**src/rtl/mod_n_detect_pkg.sv**
```systemverilog
// mod_n_pkg: shared types and helpers for the mod_n_detect serial
// divisibility detector.
//   state_e     : detector state (EMPTY / ACTIVE)
//   rem_width   : width of the running remainder for a given divisor
//   mod_reduce  : exact modulo reduction used by both arithmetic modes
package mod_n_pkg;

  typedef enum logic [0:0] {
    EMPTY  = 1'b0,
    ACTIVE = 1'b1
  } state_e;

  // Remainder width; a divisor of 2 still needs one bit.
  function automatic int rem_width(input int divisor);
    return (divisor <= 2) ? 1 : $clog2(divisor);
  endfunction

  // Operands are at most REM_W+DIGIT_W+1 <= 25 bits, so 32 bits keeps
  // the reduction exact in every legal configuration.
  function automatic logic [31:0] mod_reduce(input logic [31:0] value,
                                             input logic [31:0] divisor);
    return value % divisor;
  endfunction

endpackage

```
**src/rtl/mod_n_detect_if.sv**
```systemverilog
// mod_n_detect_if: digit stream in, divisibility status out.
//   master : drives clr, din_valid, din; observes status
//   slave  : the detector
// Handshake: a digit is taken on every rising edge where din_valid=1;
// there is no ready, the detector always accepts. clr with din_valid
// starts a new number with din as its first digit; clr alone empties.
interface mod_n_detect_if #(
  parameter int DIVISOR = 5,
  parameter int DIGIT_W = 1,
  parameter int CNT_W   = 16
) ();
  localparam int REM_W = mod_n_pkg::rem_width(DIVISOR);

  logic               clr;
  logic               din_valid;
  logic [DIGIT_W-1:0] din;
  logic               dout;
  logic               dout_valid;
  logic [REM_W-1:0]   rem;
  logic [CNT_W-1:0]   digit_cnt;
  logic               cnt_sat;
  mod_n_pkg::state_e  dbg_state;

  modport master (
    output clr, din_valid, din,
    input  dout, dout_valid, rem, digit_cnt, cnt_sat, dbg_state
  );

  modport slave (
    input  clr, din_valid, din,
    output dout, dout_valid, rem, digit_cnt, cnt_sat, dbg_state
  );
endinterface

```
**src/rtl/mod_n_detect_step.sv**
```systemverilog
// mod_n_step: combinational single-digit remainder update.
//   rem_in  : remainder before this digit (0 for the first digit)
//   din     : incoming digit
//   rem_out : remainder after this digit
//   w_in/w_out (MOD_N_DETECT_LSB_FIRST_EN only): weight of this digit
//             and of the next one, both reduced mod DIVISOR.
// Default build is MSB-first; defining MOD_N_DETECT_LSB_FIRST_EN
// switches to LSB-first arithmetic.
module mod_n_step
  import mod_n_pkg::*;
#(
  parameter int DIVISOR = 5,
  parameter int DIGIT_W = 1,
  localparam int REM_W  = rem_width(DIVISOR)
) (
  input  logic [REM_W-1:0]   rem_in,
`ifdef MOD_N_DETECT_LSB_FIRST_EN
  input  logic [REM_W-1:0]   w_in,
  output logic [REM_W-1:0]   w_out,
`endif
  input  logic [DIGIT_W-1:0] din,
  output logic [REM_W-1:0]   rem_out
);

`ifdef MOD_N_DETECT_LSB_FIRST_EN
  // rem' = (rem + din*w) mod D ; w' = (w * 2^DIGIT_W) mod D
  assign rem_out = REM_W'(mod_reduce(32'(rem_in) + 32'(din) * 32'(w_in),
                                     32'(DIVISOR)));
  assign w_out   = REM_W'(mod_reduce(32'(w_in) << DIGIT_W, 32'(DIVISOR)));
`else
  // rem' = (rem * 2^DIGIT_W + din) mod D; the shift leaves the low
  // DIGIT_W bits clear, so OR-ing the digit in is an exact add.
  assign rem_out = REM_W'(mod_reduce((32'(rem_in) << DIGIT_W) | 32'(din),
                                     32'(DIVISOR)));
`endif

endmodule

```
**src/rtl/mod_n_detect.sv**
```systemverilog
// mod_n_detect: streaming divisibility detector. Takes one radix
// 2^DIGIT_W digit per cycle with din_valid and reports the running
// remainder mod DIVISOR and whether the number so far is divisible.
//   clk, reset_n : clock, asynchronous active-low reset
//   bus (slave)  : clr/din_valid/din in; dout, dout_valid, rem,
//                  digit_cnt, cnt_sat, dbg_state out (all registered)
// Optional macro MOD_N_DETECT_LSB_FIRST_EN selects LSB-first digits.
module mod_n_detect
  import mod_n_pkg::*;
#(
  parameter int DIVISOR = 5,
  parameter int DIGIT_W = 1,
  parameter int CNT_W   = 16
) (
  input  logic         clk,
  input  logic         reset_n,
  mod_n_detect_if.slave bus
);

  localparam int REM_W = rem_width(DIVISOR);

  localparam logic [0:0] ST_EMPTY  = 1'b0;
  localparam logic [0:0] ST_ACTIVE = 1'b1;

  logic [0:0]       state_q;
  logic [REM_W-1:0] rem_q;
  logic             dout_q;
  logic             dout_valid_q;
  logic [CNT_W-1:0] cnt_q;
  logic             cnt_sat_q;

  logic [REM_W-1:0] rem_base;
  logic [REM_W-1:0] rem_nxt;
  logic [CNT_W-1:0] cnt_nxt;

  // clr with a digit restarts the number: the digit is applied to an
  // empty remainder (and unit weight in LSB mode).
  assign rem_base = bus.clr ? '0 : rem_q;

  // Saturating counter; a restart makes this digit the first.
  assign cnt_nxt = bus.clr ? CNT_W'(1)
                 : (&cnt_q) ? cnt_q
                 : cnt_q + CNT_W'(1);

`ifdef MOD_N_DETECT_LSB_FIRST_EN
  localparam logic [REM_W-1:0] W_ONE = REM_W'(1);

  logic [REM_W-1:0] w_q;
  logic [REM_W-1:0] w_base;
  logic [REM_W-1:0] w_nxt;

  assign w_base = bus.clr ? W_ONE : w_q;

  mod_n_step #(.DIVISOR(DIVISOR), .DIGIT_W(DIGIT_W)) u_step (
    .rem_in  (rem_base),
    .w_in    (w_base),
    .w_out   (w_nxt),
    .din     (bus.din),
    .rem_out (rem_nxt)
  );

  always_ff @(posedge clk or negedge reset_n) begin
    if (!reset_n) begin
      w_q <= W_ONE;
    end else if (bus.din_valid) begin
      w_q <= w_nxt;
    end else if (bus.clr) begin
      w_q <= W_ONE;
    end
  end
`else
  mod_n_step #(.DIVISOR(DIVISOR), .DIGIT_W(DIGIT_W)) u_step (
    .rem_in  (rem_base),
    .din     (bus.din),
    .rem_out (rem_nxt)
  );
`endif

  always_ff @(posedge clk or negedge reset_n) begin
    if (!reset_n) begin
      state_q      <= ST_EMPTY;
      rem_q        <= '0;
      dout_q       <= 1'b0;
      dout_valid_q <= 1'b0;
      cnt_q        <= '0;
      cnt_sat_q    <= 1'b0;
    end else if (bus.din_valid) begin
      state_q      <= ST_ACTIVE;
      rem_q        <= rem_nxt;
      dout_q       <= (rem_nxt == '0);
      dout_valid_q <= 1'b1;
      cnt_q        <= cnt_nxt;
      // The counter never leaves all-ones except via clr/reset, so
      // this keeps cnt_sat sticky.
      cnt_sat_q    <= &cnt_nxt;
    end else if (bus.clr) begin
      state_q      <= ST_EMPTY;
      rem_q        <= '0;
      dout_q       <= 1'b0;
      dout_valid_q <= 1'b0;
      cnt_q        <= '0;
      cnt_sat_q    <= 1'b0;
    end
  end

  assign bus.rem        = rem_q;
  assign bus.dout       = dout_q;
  assign bus.dout_valid = dout_valid_q;
  assign bus.digit_cnt  = cnt_q;
  assign bus.cnt_sat    = cnt_sat_q;
  assign bus.dbg_state  = state_e'(state_q);

endmodule

```
**src/flat_wrapper.sv**
```systemverilog
// flat-port wrapper written by rule: the top's interface ports become plain ports
module mod_n_detect_flat import mod_n_pkg::*;
#(
  parameter int DIVISOR = 5,
  parameter int DIGIT_W = 1,
  parameter int CNT_W   = 16
)
  (clk, reset_n, bus_clr, bus_din_valid, bus_din, bus_dout, bus_dout_valid, bus_rem, bus_digit_cnt, bus_cnt_sat, bus_dbg_state);
  mod_n_detect_if #(.DIVISOR(DIVISOR), .DIGIT_W(DIGIT_W), .CNT_W(CNT_W)) bus_i ();
  input  logic clk;
  input  logic reset_n;
  input wire logic [$bits(bus_i.clr)-1:0] bus_clr;
  input wire logic [$bits(bus_i.din_valid)-1:0] bus_din_valid;
  input wire logic [$bits(bus_i.din)-1:0] bus_din;
  output wire logic [$bits(bus_i.dout)-1:0] bus_dout;
  output wire logic [$bits(bus_i.dout_valid)-1:0] bus_dout_valid;
  output wire logic [$bits(bus_i.rem)-1:0] bus_rem;
  output wire logic [$bits(bus_i.digit_cnt)-1:0] bus_digit_cnt;
  output wire logic [$bits(bus_i.cnt_sat)-1:0] bus_cnt_sat;
  output wire logic [$bits(bus_i.dbg_state)-1:0] bus_dbg_state;
  assign bus_i.clr = bus_clr;
  assign bus_i.din_valid = bus_din_valid;
  assign bus_i.din = bus_din;
  assign bus_dout = bus_i.dout;
  assign bus_dout_valid = bus_i.dout_valid;
  assign bus_rem = bus_i.rem;
  assign bus_digit_cnt = bus_i.digit_cnt;
  assign bus_cnt_sat = bus_i.cnt_sat;
  assign bus_dbg_state = bus_i.dbg_state;
  mod_n_detect #(.DIVISOR(DIVISOR), .DIGIT_W(DIGIT_W), .CNT_W(CNT_W)) u_core (.clk(clk), .reset_n(reset_n), .bus(bus_i));
endmodule
```
**config.mk**
```make
export PLATFORM = ihp-sg13g2
export DESIGN_NAME = mod_n_detect_flat
export DESIGN_NICKNAME = d
export VERILOG_FILES = /design/src/rtl/mod_n_detect_pkg.sv /design/src/rtl/mod_n_detect_if.sv /design/src/rtl/mod_n_detect_step.sv /design/src/rtl/mod_n_detect.sv /design/src/flat_wrapper.sv
export SDC_FILE = /design/constraint.sdc
export NUM_CORES = 1
export LEC_CHECK = 0
export BUFFER_PORTS_ARGS = -buffer_cell sg13g2_buf_4
export CORE_AREA = 18 18 87 90
export DETAILED_ROUTE_END_ITERATION = 10
export DIE_AREA = 0 0 105 108
export PLACE_DENSITY_LB_ADDON = 0.3
export SLEW_MARGIN = 10
export SYNTH_ARGS = -nofsm -noshare
export SYNTH_HDL_FRONTEND = slang
export SYNTH_SLANG_ARGS = --single-unit
```
**constraint.sdc**
```tcl
create_clock -name clk -period 1.1 [get_ports clk]
set_input_delay 0.22 -clock clk [delete_from_list [all_inputs] [get_ports clk]]
set_output_delay 0.22 -clock clk [all_outputs]
set_load 0.02 [all_outputs]
```
## After elaboration in Yosys (flattened, before gate mapping)

Index checks and enable logic that the tools add are counted.

| word-level totals | value |
|---|---|
| register bits | 22 |
| input port bits | 5 |
| word-level logic and storage cells | 22 |

| cells by class | value |
|---|---|
| bitwise operators | 1 |
| div/mod/pow operators | 1 |
| multiplexer cells | 10 |
| reductions and logical operators | 4 |
| add/subtract/negate cells | 1 |

Operator list:

| cell | number |
|---|---|
| 16-bit two-way mux | 4 |
| 32-bit by 3-bit remainder unit with 32-bit output, second input constant | 1 |
| 16-bit AND reduction | 2 |
| 16-bit by 1-bit adder with 16-bit output, second input constant | 1 |
| 3-bit two-way mux | 2 |
| 1-bit two-way mux | 4 |
| 4-bit by 1-bit OR with 4-bit output | 1 |
| 3-bit zero test | 1 |
| 2-bit nonzero test | 1 |

## Depth between registers and ports, before layout

| depth | value |
|---|---|
| depth after elaboration | 5 |
| mapped depth | 6 |

## Modules after synthesis

Synthesis repeated with hierarchy kept, for this count alone.

| unflattened totals | value |
|---|---|
| cell total of the unflattened synthesis | 154 |
| area total of the unflattened synthesis | 2345.9 sq um |

By module, submodules not included:

| module | area an instance (sq um) | times used | cells each | sequential area each (sq um) |
|---|---|---|---|---|
| mod_n_detect | 2198.9 | 1 | 139 | 1077.8 |
| mod_n_step | 147.0 | 1 | 15 | 0.0 |

## Worst setup path before layout

No wires, ideal clock.

| timing | value |
|---|---|
| path type | register -> register |
| from | register u_core.cnt_q[0], in the netlist u_core.bus.digit_cnt[0] |
| to | register u_core.cnt_q[14], in the netlist u_core.bus.digit_cnt[14] |
| path buffers | 0 |
| period minus slack after synthesis | 1.153 ns |
| path slack | -0.053 ns |
| library setup time | 0.126 ns |
| cell stages (with the launch flop) | 6 |
| data arrival time | 1.028 ns |
| cells stage by stage | dfrbpq_1 -> nand3_1 -> nor3_2 -> and2_2 -> and4_1 -> nor3_1 |

| between the ends | value |
|---|---|
| longest elaborated chain between the ends | 4 |
| elaborated cells on any way between the ends | 5 |
| classes of those cells | 1 x add/sub; 3 x mux; 1 x reduce/logical |

Ends and longest elaborated chain:

| element | RTL line | text |
|---|---|---|
| start, declared | mod_n_detect.sv:29 | `logic [CNT_W-1:0] cnt_q;` |
| start signal, assigned | mod_n_detect.sv:92 | `cnt_q <= cnt_nxt;` |
| 16-bit by 1-bit adder with 16-bit output / 16-bit AND reduction (equally long branches) | mod_n_detect.sv:43, mod_n_detect.sv:42 |  |
| 16-bit two-way mux * | mod_n_detect.sv:42 | `: (&cnt_q) ? cnt_q` |
| 16-bit two-way mux * | mod_n_detect.sv:41 | `assign cnt_nxt = bus.clr ? CNT_W'(1)` |
| 16-bit two-way mux * | mod_n_detect.sv:87 | `end else if (bus.din_valid) begin` |

Mark *: on every way between the ends. The rest lies on a longest branch, timed or not.
A chain may end at the register's enable or synchronous reset.

## Worst setup path after layout

| timing | value |
|---|---|
| from | register u_core.cnt_q[1], in the netlist u_core.bus.digit_cnt[1] |
| to | register u_core.cnt_q[10], in the netlist u_core.bus.digit_cnt[10] |

Same word-level chain as after synthesis.

==> flow_summary_export.csv <==
group,metric,value,unit
grt,grt_pass1_vias,1296,
grt,grt_max_degree,9,
grt,track_usage,6.49,%
cells_and_area,antenna_cells,0,
critical_path,worst_ep_arrival_time,1.13,ns
floorplanning,dieArea,11300,um^2
cells_and_area,design_area,2980,um^2
clock_network,cts_root_buffer,"buf_2",
detailed_routing,avgRoutedWirePerCell,23.4,um
floorplanning,rows,18,
yosys,yosysSeqAreaShare,48.7,%
floorplanning,io_pins,28,
cells_and_area,final_cell_mix,"buf_1, buf_4, o21ai_1",
detailed_routing,first_pass_iters,4,
yosys,synth_cell_type_count,26,
timing,slew_headroom,92.3,%
place,dpl.hpwl,3.96,mm
clock_network,numCtsBuffers,5,
yosys,synthTopCellsByArea,"dfrbpq_1, o21ai_1, a21oi_1, nand2_1, nor2_1",
cells_and_area,area_delta_synth_final,34.7,%
yosys,synth_area_leader_cell,"dfrbpq_1",
critical_path,required,1.18,ns
yosys,yosys_warnings,1,
power,p_leak,0.119,uW
timing,clock.fmax,951,MHz
place,pre_cts_ws,-0.0125,ns
critical_path,critPathLaunchType,"register",
outcome,status,"finished, final reports clean",
timing,drv_fanout,0,
detailed_routing,drt-initial-drc-count,108,
clock_network,cts_max_path_buffers,2,
detailed_routing,viasPerCell,6.14,
detailed_routing,drc,0,
cells_and_area,nNetsFinal,219,
yosys,ys_seq_elements,22,
job,drv_cap,0,
critical_path,worstRegToRegCells,6,
timing,finalHoldViolations,0,
floorplanning,start_util,47.4,%
clock_network,cts_max_level,2,
critical_path,worstPathMaxFanout,5,
timing,setup_viol,0,
power,p_per_area,513,nW/um^2
critical_path,crit_path_start,"u_core.bus.digit_cnt[1]$_DFFE_PN0P_",
yosys,syn_nets,150,
min_path,hp-class,"input pin to register",
floorplanning,die_y,108,um
power,irDropWorstVdd,4.28,mV
timing,holdWs,0.154,ns
power,total_power,1530,uW
clock_network,clkTransAtPathRegs,0.07,ns
critical_path,worstSetupPathType,"register to register",
timing,fin_crit,1.05,ns
floorplanning,die_w,105,um
timing,fin_tns_setup,0,ns
cells_and_area,drive_above_1_share,24.8,%
yosys,synth_cells,145,
grt,grt_pass1_wl,8.24,mm
min_path,hold_depth,2,
timing,fin_ws,0.0484,ns
yosys,avgSynthCellArea,15.3,um^2
min_path,min_from,"bus_clr",
place,portBuffers,27,
yosys,synth_ff_type,"dfrbpq_1",
timing,fin_worst_skew,0.0100,ns
critical_path,r2r_start,"u_core.bus.digit_cnt[1]$_DFFE_PN0P_",
yosys,netlist.area_leader.share,48.7,%
yosys,syn-cell-area,2210,um^2
detailed_routing,totalWireLength,5.00,mm
timing,timing.final.crit_share,95.6,%
detailed_routing,final_antenna_net_count,0,
place,place_area,2830,um^2
grt,gr-total-overflow,0,
grt,antenna_found_initial,0,
timing,rsz0062_at_grt,"true",
timing,maxSlewViolCount,0,
cells_and_area,final_common_cell,"buf_1",
timing,worst_slew_pin_slew,0.192,ns
place,gp_congestion,0.471,
critical_path,endpoint_kind,"register",
floorplanning,coreArea,4670,um^2
detailed_routing,vias,1313,
clock_network,cts.sinks,22,
floorplanning,tapCellCount,0,
clock_network,cts_tree,"done",
clock_network,clk_latency,0.20,ns
-- per-stage QoR --
step | instances | util (%)
finish | 214 | 63.8
global route | 214 | 63.8
CTS | 210 | 62.0
detailed placement | 202 | 60.6
global placement | 202 | 60.6
floorplan | 145 | -
-- synthesized netlist by cell type (3+ instances only) --
| cell type | number |
|---|---|
| and3_1 | 4 |
| nand2_1 | 15 |
| nor3_1 | 4 |
| a22oi_1 | 3 |
| nand3_1 | 8 |
| nor2_1 | 11 |
| nand4_1 | 3 |
| dfrbpq_1 | 22 |
| o21ai_1 | 20 |
| or2_1 | 3 |
| buf_1 | 5 |
| and2_1 | 3 |
| nor2b_1 | 5 |
| inv_1 | 8 |
| a21o_1 | 4 |
| a21oi_1 | 14 |
-- cell type report --
type                       instances  area [um^2]
inverter                           8         43.5
clock inverter                     2         10.9
clock buffer                       5         45.4
timing repair buffer              67          711
sequential                        22         1090
fill                             267         1690
multi-input combinational        110         1080
-- critical path, stage by stage, from the launching register on --
cell and delay, ns:
dfrbpq_2 0.23, nand3_1 0.13, nor3_2 0.16, buf_2 0.14, and2_1 0.10, a21o_1 0.12
a21oi_2 0.05
-- kinds of logic (layout without fill, tap and decap cells) --
group / after synthesis / after routing / synth area share [%]
and+or+nand+nor: 66 / 66 / 28.0
AOI/OAI and AO/OA: 43 / 43 / 19.0
DFF: 22 / 22 / 48.7
buffers and inverters: 13 / 82 / 3.61
xor gates and xnor gates: 1 / 1 / 0.656
-- metal layers --
| metal | global-route usage, % | vias to the layer above | wire length [um] |
|---|---|---|---|
| Metal4 | 0.206 | 0 | 223 |
| Metal3 | 9.47 | 49 | 2050 |
| Metal2 | 17.1 | 592 | 2730 |
| Metal1 | - | 672 | - |
| Metal5 | 0 | - | 0 |
-- report_power, final --
group | internal, uW | switching (uW)
combinational | 61.4 | 83.3
clock | 96.5 | 173
sequential | 1100 | 16.5
-- flip-flops by register name (all words and copies together) (netlist names) --
| register | cells |
|---|---|
| u_core.bus.cnt_sat | 1 |
| u_core.bus.digit_cnt | 16 |
| u_core.bus.dout | 1 |
| u_core.bus.dout_valid | 1 |
| u_core.bus.rem | 3 |
-- timing repair --
item                                    in CTS  in global routing
pin swaps                                    1                  6
setup buffers                                1                  4
hold buffers                                 0                  0
endpoints found under the setup margin       1                 15
resized for setup                            0                 12
-- final timing paths --
path / endpoint / slack (ns)
min: u_core.bus.digit_cnt[15]$_DFFE_PN0P_ / 0.15
min in group asynchronous: u_core.bus.digit_cnt[0]$_DFFE_PN0P_ / 0.23
min reg2reg: u_core.bus.dout_valid$_DFFE_PN0P_ / 0.35
max: u_core.bus.digit_cnt[10]$_DFFE_PN0P_ / 0.05
max in group asynchronous: u_core.bus.digit_cnt[13]$_DFFE_PN0P_ / 0.65
max reg2reg: u_core.bus.digit_cnt[10]$_DFFE_PN0P_ / 0.05
(Power assumes the default switching activity.)
